## config.mk

```make
export PLATFORM = asap7
export DESIGN_NAME = reg_pipe_elastic_flat
export DESIGN_NICKNAME = d
export VERILOG_FILES = /design/src/rtl/reg_pipe_elastic_if.sv /design/src/rtl/reg_pipe_elastic.sv /design/src/flat_wrapper.sv
export SDC_FILE = /design/constraint.sdc
export NUM_CORES = 1
export LEC_CHECK = 0
export BUFFER_PORTS_ARGS = -buffer_cell BUFx3_ASAP7_75t_R
export CELL_PAD_IN_SITES_DETAIL_PLACEMENT = 0
export CELL_PAD_IN_SITES_GLOBAL_PLACEMENT = 1
export CORE_MARGIN = 1
export CORE_UTILIZATION = 44
export CORNER = TC
export CTS_BUF_LIST = BUFx4_ASAP7_75t_R
export DETAILED_ROUTE_END_ITERATION = 10
export PLACE_DENSITY = 0.91
export SLEW_MARGIN = 25
export SYNTH_ARGS = -nofsm -noshare
export SYNTH_HDL_FRONTEND = slang
export SYNTH_SLANG_ARGS = --single-unit
```

## constraint.sdc

```tcl
# times in ps, capacitances in fF
create_clock -name CLK -period 240 [get_ports CLK]
set_input_delay 48 -clock CLK [delete_from_list [all_inputs] [get_ports CLK]]
set_output_delay 48 -clock CLK [all_outputs]
set_load 1 [all_outputs]
```

## src/rtl/reg_pipe_elastic_if.sv

```systemverilog
// Valid/ready handshake bundle for reg_pipe_elastic: upstream push side,
// downstream pop side and the global enable.
interface reg_pipe_elastic_if #(
  parameter int N = 16
) ();
  logic         EN;
  logic         R_IN;
  logic [N-1:0] D_IN;
  logic         A_OUT;
  logic         R_OUT;
  logic [N-1:0] D_OUT;
  logic         A_IN;

  modport master (
    output EN,
    output R_IN,
    output D_IN,
    output A_IN,
    input  A_OUT,
    input  R_OUT,
    input  D_OUT
  );

  modport slave (
    input  EN,
    input  R_IN,
    input  D_IN,
    input  A_IN,
    output A_OUT,
    output R_OUT,
    output D_OUT
  );
endinterface

```

## src/rtl/reg_pipe_elastic.sv

```systemverilog
// Elastic DEPTH-stage valid/ready register pipe with bubble collapse and global stall.
// Optional occupancy output COUNT is enabled by defining REG_PIPE_COUNT_EN.
module reg_pipe_elastic #(
  parameter int           N     = 16,
  parameter int           DEPTH = 2,
  parameter logic [N-1:0] I     = '0
) (
  input  logic CLK,
  input  logic RST,
  reg_pipe_elastic_if.slave pipe
`ifdef REG_PIPE_COUNT_EN
  ,
  output logic [$clog2(DEPTH+1)-1:0] COUNT
`endif
);

  logic [DEPTH-1:0] vld_p;
  logic [N-1:0]     dat_p [DEPTH];
  logic [DEPTH-1:0] adv;
  logic [DEPTH-1:0] ld;
  logic             nxt_free;

  // Ready ripples from the output stage back to stage 0 within one cycle
  always_comb begin
    adv      = '0;
    ld       = '0;
    nxt_free = pipe.A_IN;
    for (int k = DEPTH - 1; k >= 0; k--) begin
      adv[k]   = pipe.EN & vld_p[k] & nxt_free;
      ld[k]    = pipe.EN & (~vld_p[k] | adv[k]);
      nxt_free = ~vld_p[k] | adv[k];
    end
  end

  // Stage registers
  always_ff @(posedge CLK) begin
    if (RST) begin
      vld_p <= '0;
      for (int k = 0; k < DEPTH; k++) dat_p[k] <= I;
    end else begin
      if (ld[0]) begin
        vld_p[0] <= pipe.R_IN;
        if (pipe.R_IN) dat_p[0] <= pipe.D_IN;
      end
      for (int k = 1; k < DEPTH; k++) begin
        if (ld[k]) begin
          vld_p[k] <= vld_p[k-1] & adv[k-1];
          if (vld_p[k-1] & adv[k-1]) dat_p[k] <= dat_p[k-1];
        end
      end
    end
  end

  assign pipe.A_OUT = ~RST & ld[0];
  assign pipe.R_OUT = pipe.EN & vld_p[DEPTH-1];
  assign pipe.D_OUT = dat_p[DEPTH-1];

`ifdef REG_PIPE_COUNT_EN
  localparam int CW = $clog2(DEPTH + 1);

  logic          in_xfer;
  logic          out_xfer;
  logic [CW-1:0] cnt_q;

  function automatic logic [CW-1:0] occ_next(input logic [CW-1:0] occ,
                                             input logic inc, input logic dec);
    logic [CW-1:0] res;
    res = occ;
    if (inc && !dec && occ != CW'(DEPTH)) res = occ + CW'(1);
    else if (dec && !inc && occ != '0)    res = occ - CW'(1);
    return res;
  endfunction

  assign in_xfer  = pipe.R_IN & pipe.A_OUT;
  assign out_xfer = pipe.R_OUT & pipe.A_IN;

  // Occupancy register
  always_ff @(posedge CLK) begin
    if (RST) cnt_q <= '0;
    else     cnt_q <= occ_next(cnt_q, in_xfer, out_xfer);
  end

  assign COUNT = cnt_q;
`endif

endmodule

```

## src/flat_wrapper.sv

```systemverilog
// flat-port wrapper written by rule: the top's interface ports become plain ports
module reg_pipe_elastic_flat 
#(
  parameter int           N     = 16,
  parameter int           DEPTH = 2,
  parameter logic [N-1:0] I     = '0
)
  (CLK, RST, pipe_EN, pipe_R_IN, pipe_D_IN, pipe_A_IN, pipe_A_OUT, pipe_R_OUT, pipe_D_OUT);
  reg_pipe_elastic_if #(.N(N)) pipe_i ();
  input  logic CLK;
  input  logic RST;
  input wire logic [$bits(pipe_i.EN)-1:0] pipe_EN;
  input wire logic [$bits(pipe_i.R_IN)-1:0] pipe_R_IN;
  input wire logic [$bits(pipe_i.D_IN)-1:0] pipe_D_IN;
  input wire logic [$bits(pipe_i.A_IN)-1:0] pipe_A_IN;
  output wire logic [$bits(pipe_i.A_OUT)-1:0] pipe_A_OUT;
  output wire logic [$bits(pipe_i.R_OUT)-1:0] pipe_R_OUT;
  output wire logic [$bits(pipe_i.D_OUT)-1:0] pipe_D_OUT;
  assign pipe_i.EN = pipe_EN;
  assign pipe_i.R_IN = pipe_R_IN;
  assign pipe_i.D_IN = pipe_D_IN;
  assign pipe_i.A_IN = pipe_A_IN;
  assign pipe_A_OUT = pipe_i.A_OUT;
  assign pipe_R_OUT = pipe_i.R_OUT;
  assign pipe_D_OUT = pipe_i.D_OUT;
  reg_pipe_elastic #(.N(N), .DEPTH(DEPTH), .I(I)) u_core (.CLK(CLK), .RST(RST), .pipe(pipe_i));
endmodule
```

After elaboration in Yosys (flattened, before gate mapping)
Memories as Yosys holds them, arrays and structs flattened.
Cells that the tools add are included.
- output and inout bits: 18
- bits in registers: 2
- input port bits: 21
- memory bits (read-only): 0
- RAM bits: 32
- bits in latches: 0
- logic and storage cells: 30
- memories kept: 1
- shifts and indexed selects: 0
- reduce and logical (&&, ||, !) cells: 0
- bitwise logic cells: 15
- divide/modulo/power cells: 0
- $mul: 0
- $lt $le $gt $ge: 0
- add/sub/neg operators: 0
- equality and inequality tests: 0
- multiplexer cells: 12
- memory list (name ; words ; bits a word ; read ports ; clocked after memory_dff ; write ports ; RTL line ; RTL):
    u_core.dat_p ; 2 ; 16 ; 2 ; 0 ; 2 ; reg_pipe_elastic.sv:18 ; logic [N-1:0] dat_p [DEPTH];
- operator list (cell ; count):
    2-to-1 mux 16 bit ; 2
    2-to-1 mux 1 bit ; 10
    AND 1 bit ; 8
    bitwise OR 1 bit ; 4
    NOT 1 bit ; 3

Depth between registers and ports, before layout
Gate-level depths: netlist of the first run.
- depth after elaboration: 10
- gate-level depth with buffers: 5
- depth with buffers taken out: 3

Least setup slack after synthesis of the first run
OpenSTA, ideal clock, no wires.
- path type: reg2out
- start point: reg u_core.vld_p[1]
- end point: out pipe_A_OUT
- slack: 20.7 ps
- buffers on the path: 2
- data required time: 192.0 ps
- stages on the path, launching flop included: 5
- data arrival time: 171.3 ps
- cells stage by stage: DFFHQNx1 -> OR3x1 -> BUFx6f -> BUFx3 -> AND3x1
- cells in the longest elaborated chain, start to end: 7
- elaborated cells on any way between the ends: 8
- classes of those cells: bitwise (8)
- ends and longest elaborated chain (element ; RTL line ; RTL):
    start: declaration ; reg_pipe_elastic.sv:17 ; logic [DEPTH-1:0] vld_p;
    start signal: indexed assignment ; reg_pipe_elastic.sv:47 ; vld_p[k] <= vld_p[k-1] & adv[k-1];
    AND 1 bit (2 in series) ; reg_pipe_elastic.sv:29 ; adv[k] = pipe.EN & vld_p[k] & nxt_free;
    bitwise OR 1 bit (*) ; reg_pipe_elastic.sv:31 ; nxt_free = ~vld_p[k] | adv[k];
    AND 1 bit (*) ; reg_pipe_elastic.sv:29 ;
    bitwise OR 1 bit (*) ; reg_pipe_elastic.sv:30 ; ld[k] = pipe.EN & (~vld_p[k] | adv[k]);
    AND 1 bit (*) ; reg_pipe_elastic.sv:30 ;
    AND 1 bit (*) ; reg_pipe_elastic.sv:54 ; assign pipe.A_OUT = ~RST & ld[0];
    end: declaration ; flat_wrapper.sv:16 ; output wire logic [$bits(pipe_i.A_OUT)-1:0] pipe_A_OUT;
Every way passes the cells marked *; elsewhere a longest branch is shown, timed or not.

Worst setup path in the final report of the first run
- start point: reg u_core.vld_p[0]
- end point: out pipe_A_OUT
- cells in the longest elaborated chain, start to end: 5
- elaborated cells on any way between the ends: 6
- classes of those cells: bitwise (6)
- ends and longest elaborated chain (element ; RTL line ; RTL):
    start signal: assignment ; reg_pipe_elastic.sv:42 ; vld_p[0] <= pipe.R_IN;
    start signal: indexed assignment ; reg_pipe_elastic.sv:47 ;
    AND 1 bit (2 in series) ; reg_pipe_elastic.sv:29 ;
    bitwise OR 1 bit (*) ; reg_pipe_elastic.sv:30 ;
    AND 1 bit (*) ; reg_pipe_elastic.sv:30 ;
    AND 1 bit (*) ; reg_pipe_elastic.sv:54 ;
Marks and branches as above.

==> metrics.txt, run 1 <==
# TYPE chip_impl_metric gauge
chip_impl_metric{name="yosysTopAreaCellShare",unit="%"} 46.16
chip_impl_metric{name="max_cap_viol_count",unit=""} 0
chip_impl_metric{name="netlist_area",unit="um2"} 21.48
chip_impl_metric{name="ioPinCount",unit=""} 39
chip_impl_metric{name="post_synth_inst_count",unit=""} 141
chip_impl_metric{name="routed_wl",unit="um"} 342
chip_impl_metric{name="post_cts.resized_instances",unit=""} 0
chip_impl_metric{name="max_freq",unit="MHz"} 4253
chip_impl_metric{name="total_power",unit="uW"} 306.7
chip_impl_metric{name="final.setup.tns",unit="ps"} 0
chip_impl_metric{name="critical_path_required",unit="ps"} 192
chip_impl_metric{name="synth.ff_latch_count",unit=""} 34
chip_impl_metric{name="dp_cells",unit=""} 207
chip_impl_metric{name="worst_slack",unit="ps"} 4.862
chip_impl_metric{name="wl_m2",unit="um"} 115
chip_impl_metric{name="remaining_drc_errors",unit=""} 0
chip_impl_metric{name="cp_max_fo",unit=""} 2
chip_impl_info{name="worst_setup_path_category",value="flip-flop to output pin"} 1
chip_impl_metric{name="global_route_wire_length_before_repair",unit="um"} 590
chip_impl_info{name="synth_top_cells_by_count",value="DFFHQNx1, INVx1, BUFx2, AOI211x1, OAI22x1"} 1
chip_impl_metric{name="layout-area-overhead-vs-synth",unit="%"} 16.97
chip_impl_metric{name="first_global_vias",unit=""} 1364
chip_impl_metric{name="reg2reg_depth",unit=""} 5
chip_impl_metric{name="timing.critical_path.arrival",unit="ps"} 187
chip_impl_info{name="yosysTopAreaCell",value="DFFHQNx1"} 1
chip_impl_info{name="yosys.cell_count.top_type",value="DFFHQNx1"} 1
chip_impl_metric{name="grt_max_degree",unit=""} 19
chip_impl_metric{name="m3_length",unit="um"} 166
chip_impl_metric{name="vias",unit=""} 1279
chip_impl_metric{name="numPortBuffers",unit=""} 38
chip_impl_metric{name="clk_pin_slew_worst_paths",unit="ps"} 22
chip_impl_metric{name="fp-row-count",unit=""} 25
chip_impl_metric{name="post_route_cells_drive_above_1_share",unit="%"} 41.67
chip_impl_info{name="cts_root_buf",value="BUFx4"} 1
chip_impl_metric{name="cellPowerDensity",unit="nW/um2"} 12210
chip_impl_metric{name="cts_num_sinks",unit=""} 34
chip_impl_metric{name="clock_tree.htree_level_count",unit=""} 2
chip_impl_metric{name="fin_crit_sh",unit="%"} 97.97
chip_impl_metric{name="die_height",unit="um"} 8.986
chip_impl_metric{name="slew_violations",unit=""} 0
chip_impl_info{name="synthFlopType",value="DFFHQNx1"} 1
chip_impl_metric{name="synthDistinctLibCells",unit=""} 20
chip_impl_metric{name="layout.core_utilization",unit="%"} 53.84
chip_impl_metric{name="clock_latency_reported_for_the_late_side_of_the_worst_skew_pair",unit="ps"} 55
chip_impl_metric{name="floorplan.initialDensity",unit="%"} 46.03
chip_impl_metric{name="antenna_left",unit=""} 0
chip_impl_info{name="rsz0062_at_grt",value="false"} 1
chip_impl_metric{name="place.gp.congestion",unit=""} 0.4839
chip_impl_metric{name="p_leak",unit="uW"} 0.02232
chip_impl_metric{name="finish.net_count",unit=""} 188
chip_impl_metric{name="slew_worst_pin",unit="ps"} 105.6
chip_impl_metric{name="route.detailed.vias_per_inst",unit=""} 5.867
chip_impl_metric{name="antenna_cells_inserted",unit=""} 0
chip_impl_metric{name="worst_hold_path.num_cells",unit=""} 2
chip_impl_metric{name="first_pass_iters",unit=""} 2
chip_impl_metric{name="instances_no_fill",unit=""} 218
chip_impl_metric{name="design.core.area",unit="um2"} 46.66
chip_impl_info{name="outcome",value="completed"} 1
chip_impl_info{name="crit_path_start_kind",value="flip-flop"} 1
chip_impl_metric{name="cts-buffers-inserted",unit=""} 5
chip_impl_info{name="tritoncts",value="built"} 1
chip_impl_metric{name="synth.yosys.warnings",unit=""} 1
chip_impl_metric{name="async_reset_ff_share",unit="%"} 0
chip_impl_metric{name="post-dp-hpwl",unit="um"} 256.6
chip_impl_metric{name="die_w",unit="um"} 8.986
chip_impl_metric{name="cts_buffer_depth",unit=""} 2
chip_impl_info{name="timing.hold.worst.class",value="input port to flip-flop"} 1
chip_impl_metric{name="m4WireLength",unit="um"} 38
chip_impl_metric{name="timing.final.crit_period",unit="ps"} 235.1
chip_impl_info{name="end_kind",value="output pin"} 1
chip_impl_metric{name="grt_util_all_layers",unit="%"} 5.844
chip_impl_metric{name="post_drt_wl_per_cell",unit="um"} 1.569
chip_impl_metric{name="timing.max_slew.rel_slack",unit="%"} 67.01
chip_impl_metric{name="synth_area_per_cell",unit="um2"} 0.1523
chip_impl_info{name="synthTopCellsByArea",value="DFFHQNx1, AOI211x1, OAI22x1"} 1
chip_impl_metric{name="synth_sequential_area_ratio",unit="%"} 46.16
chip_impl_metric{name="clock-skew-final",unit="ps"} 3.732
chip_impl_metric{name="finalSetupViolations",unit=""} 0
chip_impl_metric{name="globalRoute.totalOverflow",unit=""} 0
chip_impl_metric{name="synthesis.nets",unit=""} 162
chip_impl_metric{name="final_hold_viol_count",unit=""} 0
chip_impl_metric{name="drt_iter0_drc",unit=""} 19
chip_impl_metric{name="dpl_worst_slack",unit="ps"} 36.47
chip_impl_metric{name="die-area",unit="um2"} 80.75
chip_impl_metric{name="worst_ir_drop_vdd",unit="uV"} 2757
registers in the layout (all words and copies together) (netlist names):
signal and count:
u_core.dat_p 32, u_core.vld_p 2
path summary, 6_finish.rpt:
kind / from / endpoint / slack [ps]
min: pipe_D_IN[13] / u_core.dat_p[0][13]$_SDFFCE_PN0P_ / 12
min reg2reg: u_core.dat_p[0][22]$_SDFFCE_PN0P_ / u_core.dat_p[0][22]$_SDFFCE_PN0P_ / 52
max: u_core.vld_p[0]$_SDFFE_PP0P_ / pipe_A_OUT / 5
max reg2reg: u_core.vld_p[1]$_SDFFE_PP0P_ / u_core.dat_p[0][30]$_SDFFCE_PN0P_ / 27
cells in the final DEF (no fill, tap or decap):
master,n
BUFx3,45
DFFHQNx1,34
INVx1,19
AOI211x1,16
OAI22x1,16
AO21x2,10
AO21x1,7
BUFx4,5
NOR2x1,3
OA21x2,3
INVx2,2
OR3x1,1
AND3x1,1
AND2x4,1
AND3x4,1
OR2x2,1
AO31x2,1
OR4x1,1
INVx3,1
power breakdown:
| group | internal [uW] | switching [uW] |
|---|---|---|
| registers | 174 | 4.28 |
| clock network | 41.4 | 56.9 |
| logic | 15.3 | 15.1 |
final cells by class:
cell class	count	area (um2)
clock inverter	3	0.1895
sequential	34	9.914
fill	213	21.53
multi-input combinational	62	8.281
clock buffer	5	0.5103
inverter	19	0.8311
timing repair buffer	45	3.937
tap	50	1.458
what timing repair did:
item / 4_1_cts / 5_1_grt
hold buffers: 0 / 0
setup endpoints to repair: 1 / 1
setup buffers: 3 / 0
pin swaps: 1 / 2
gates cloned: 0 / 0
critical path: stages, from the launching register on:
cell	delay (ps)
DFFHQNx1	58
OR3x1	37
AND3x1	19
BUFx3	18
stage by stage:
step                area [um2]  hold WS [ps]
detailed placement       24.16         52.83
global placement         24.16         52.38
global route             25.12         9.974
floorplan                21.48         50.82
finish                   25.12         11.61
CTS                      25.12         11.26
metal layers:
layer | part of all wire (%) | vias up | GRT usage [%]
M7 | 0 | - | 0
M6 | 0 | 0 | 0
M5 | 6.1 | 0 | 2.802
M4 | 11 | 28 | 3.253
M3 | 49 | 84 | 11.28
M2 | 34 | 647 | 11.30
M1 | - | 520 | -
cell families (layout without fill, tap and decap cells):
| kind of cell | count (synthesis) | after routing | synth area share (%) |
|---|---|---|---|
| compound gates | 53 | 53 | 34.01 |
| buf+inv | 45 | 72 | 15.27 |
| flops | 34 | 34 | 46.16 |
| simple gates | 9 | 9 | 4.549 |
Note: power is estimated with default switching activity, not from simulation.
==> run 2, diff against run 1 <==
Settings changed: CORE_UTILIZATION 44 to 43, CTS_BUF_LIST BUFx4_ASAP7_75t_R to default, HOLD_SLACK_MARGIN from default to 2.0, MAX_ROUTING_LAYER from default to M5, PLACE_DENSITY 0.91 to 0.89.
==> metrics.txt, run 2 (synthesis gave the netlist of run 1 again) <==
# TYPE chip_impl_metric gauge
chip_impl_info{name="outcome",value="completed"} 1
chip_impl_metric{name="grt_util_all_layers",unit="%"} 7.518
chip_impl_metric{name="r2r_setup_slack",unit="ps"} 24
chip_impl_metric{name="floorplan.initialDensity",unit="%"} 45.32
chip_impl_info{name="largest-register",value="u_core.dat_p"} 1
chip_impl_metric{name="wl_m2",unit="um"} 119
chip_impl_metric{name="cp_max_fo",unit=""} 2
chip_impl_metric{name="slew_violations",unit=""} 0
chip_impl_metric{name="design.core.area",unit="um2"} 47.39
chip_impl_info{name="crit_path_start_kind",value="flip-flop"} 1
chip_impl_metric{name="ff_latch_area",unit="um2"} 9.914
chip_impl_metric{name="ioPinCount",unit=""} 39
chip_impl_metric{name="slew_worst_pin",unit="ps"} 106.7
chip_impl_metric{name="first_global_vias",unit=""} 1350
chip_impl_metric{name="cts_buffer_depth",unit=""} 2
chip_impl_info{name="path_cells",value="OR3x1 > AND3x1 > BUFx3"} 1
chip_impl_metric{name="clock_tree.htree_level_count",unit=""} 2
chip_impl_metric{name="clock_latency_reported_for_the_late_side_of_the_worst_skew_pair",unit="ps"} 51
chip_impl_metric{name="timing.final.crit_period",unit="ps"} 233.6
chip_impl_info{name="most_frequent_standard_cell_in_the_layout_excluding_fill_and_tap_cells",value="BUFx3"} 1
chip_impl_metric{name="timing.critical_path.buf_inv",unit=""} 1
chip_impl_metric{name="cts_num_sinks",unit=""} 34
chip_impl_info{name="crit_slowest_cell",value="DFFHQNx1"} 1
chip_impl_metric{name="routed_wl",unit="um"} 347
chip_impl_info{name="rsz0062_at_grt",value="false"} 1
chip_impl_info{name="top_layer_used",value="M5"} 1
chip_impl_metric{name="die_height",unit="um"} 9.067
chip_impl_info{name="timing.hold.worst.class",value="input port to flip-flop"} 1
chip_impl_metric{name="timing.max_slew.rel_slack",unit="%"} 66.66
chip_impl_metric{name="max_freq",unit="MHz"} 4281
chip_impl_metric{name="fillCellCount",unit=""} 237
chip_impl_metric{name="critical_path_required",unit="ps"} 192
chip_impl_metric{name="remaining_drc_errors",unit=""} 0
chip_impl_metric{name="final_hold_viol_count",unit=""} 0
chip_impl_metric{name="vias",unit=""} 1256
chip_impl_metric{name="timing.critical_path.arrival",unit="ps"} 186
chip_impl_metric{name="layout-area-overhead-vs-synth",unit="%"} 16.84
chip_impl_metric{name="globalRoute.totalOverflow",unit=""} 0
chip_impl_metric{name="cellPowerDensity",unit="nW/um2"} 12410
chip_impl_metric{name="total_power",unit="uW"} 311.4
chip_impl_metric{name="finalSetupViolations",unit=""} 0
chip_impl_info{name="worst_setup_path_category",value="flip-flop to output pin"} 1
chip_impl_metric{name="finish.net_count",unit=""} 187
chip_impl_metric{name="post_route_cells_drive_above_1_share",unit="%"} 41.32
chip_impl_metric{name="antenna_cells_inserted",unit=""} 0
chip_impl_metric{name="clock-skew-final",unit="ps"} 4.057
chip_impl_metric{name="multiInputGateArea",unit="um2"} 8.281
chip_impl_metric{name="fin_crit_sh",unit="%"} 97.32
chip_impl_metric{name="antenna_left",unit=""} 0
chip_impl_metric{name="clk_pin_slew_worst_paths",unit="ps"} 30
chip_impl_metric{name="grt_max_degree",unit=""} 19
chip_impl_metric{name="max_cap_viol_count",unit=""} 0
chip_impl_info{name="layout.cells.most_common_list",value="BUFx3, DFFHQNx1, INVx1, AOI211x1, OAI22x1"} 1
chip_impl_metric{name="numPortBuffers",unit=""} 38
chip_impl_metric{name="max_stage_delay_on_crit_path",unit="ps"} 60
chip_impl_info{name="top_flop_regs",value="u_core.dat_p (32), u_core.vld_p (2)"} 1
chip_impl_metric{name="die-area",unit="um2"} 82.21
chip_impl_metric{name="drt_iter0_drc",unit=""} 10
chip_impl_metric{name="p_leak",unit="uW"} 0.02219
chip_impl_metric{name="place.gp.congestion",unit=""} 0.5438
chip_impl_metric{name="worst_ir_drop_vdd",unit="uV"} 2360
chip_impl_metric{name="global_route_wire_length_before_repair",unit="um"} 576
chip_impl_metric{name="m3_length",unit="um"} 177
chip_impl_metric{name="fp-row-count",unit=""} 25
chip_impl_info{name="tritoncts",value="built"} 1
chip_impl_metric{name="first_pass_iters",unit=""} 2
chip_impl_metric{name="final.setup.tns",unit="ps"} 0
chip_impl_metric{name="post-dp-hpwl",unit="um"} 268.1
chip_impl_info{name="end_kind",value="output pin"} 1
chip_impl_info{name="cpLargestDelayFamily",value="flip-flops"} 1
chip_impl_metric{name="die_w",unit="um"} 9.067
chip_impl_metric{name="post_drt_wl_per_cell",unit="um"} 1.599
chip_impl_metric{name="postCtsHoldBufs",unit=""} 0
chip_impl_metric{name="m4WireLength",unit="um"} 26
chip_impl_metric{name="largest_reg_flops",unit=""} 32
chip_impl_metric{name="cts-buffers-inserted",unit=""} 5
chip_impl_metric{name="route.detailed.vias_per_inst",unit=""} 5.788
chip_impl_info{name="cts_root_buf",value="BUFx2"} 1
run 2: cell types whose count changed in the layout (fill, tap and decap cells not counted), sizes merged:
cell / before / now
INV: 22 / 19
BUF: 50 / 52
run 2: final cells by class:
class                           instances  share of cell area, %
Clock buffer                            8                  3.021
Tap cell                               50                  5.811
Timing Repair Buffer                   44                  15.34
Inverter                               19                  3.312
Multi-Input combinational cell         62                  33.00
Sequential cell                        34                  39.51
run 2: worst paths after layout:
check | depth (start not counted) | to | from
max reg2reg | 5 | u_core.dat_p[0][24]$_SDFFCE_PN0P_ | u_core.vld_p[1]$_SDFFE_PP0P_
min reg2reg | 1 | u_core.dat_p[0][16]$_SDFFCE_PN0P_ | u_core.dat_p[0][0]$_SDFFCE_PN0P_
max | 3 | pipe_A_OUT | u_core.vld_p[0]$_SDFFE_PP0P_
min | 2 | u_core.dat_p[0][14]$_SDFFCE_PN0P_ | pipe_D_IN[14]
run 2: what timing repair did:
action | in CTS | in global routing
setup endpoints to repair | 1 | 1
endpoints found under the hold margin | 0 | 0
resized for setup | 0 | 0
pin swaps | 0 | 1
setup buffers | 2 | 1
run 2: where the power goes:
group	switching (uW)	internal, uW
clock	53.3	50.2
sequential	4.18	173
combinational	15.2	15.3
run 2: routing by layer:
| layer | global-route usage, % | vias up |
|---|---|---|
| M1 | - | 518 |
| M2 | 10.35 | 644 |
| M3 | 12.17 | 65 |
| M4 | 2.585 | 29 |
| M5 | 3.084 | 0 |
| M6 | - | 0 |
| M7 | - | - |
run 2: through the flow:
step | std cells | hold WS, ps | area (um2) | setup WS (ps) | util [%]
6_report | 217 | 13.25 | 25.09 | 6.436 | 52.95
5_1_grt | 217 | 8.344 | 25.09 | 1.127 | 52.95
4_1_cts | 216 | 11.64 | 25.00 | 1.840 | 52.77
3_5_place_dp | 206 | 53.14 | 24.07 | 31.14 | 50.80
3_3_place_gp | 206 | 52.64 | 24.07 | 38.12 | 50.80
2_1_floorplan | 141 | 50.82 | 21.48 | 20.66 | -
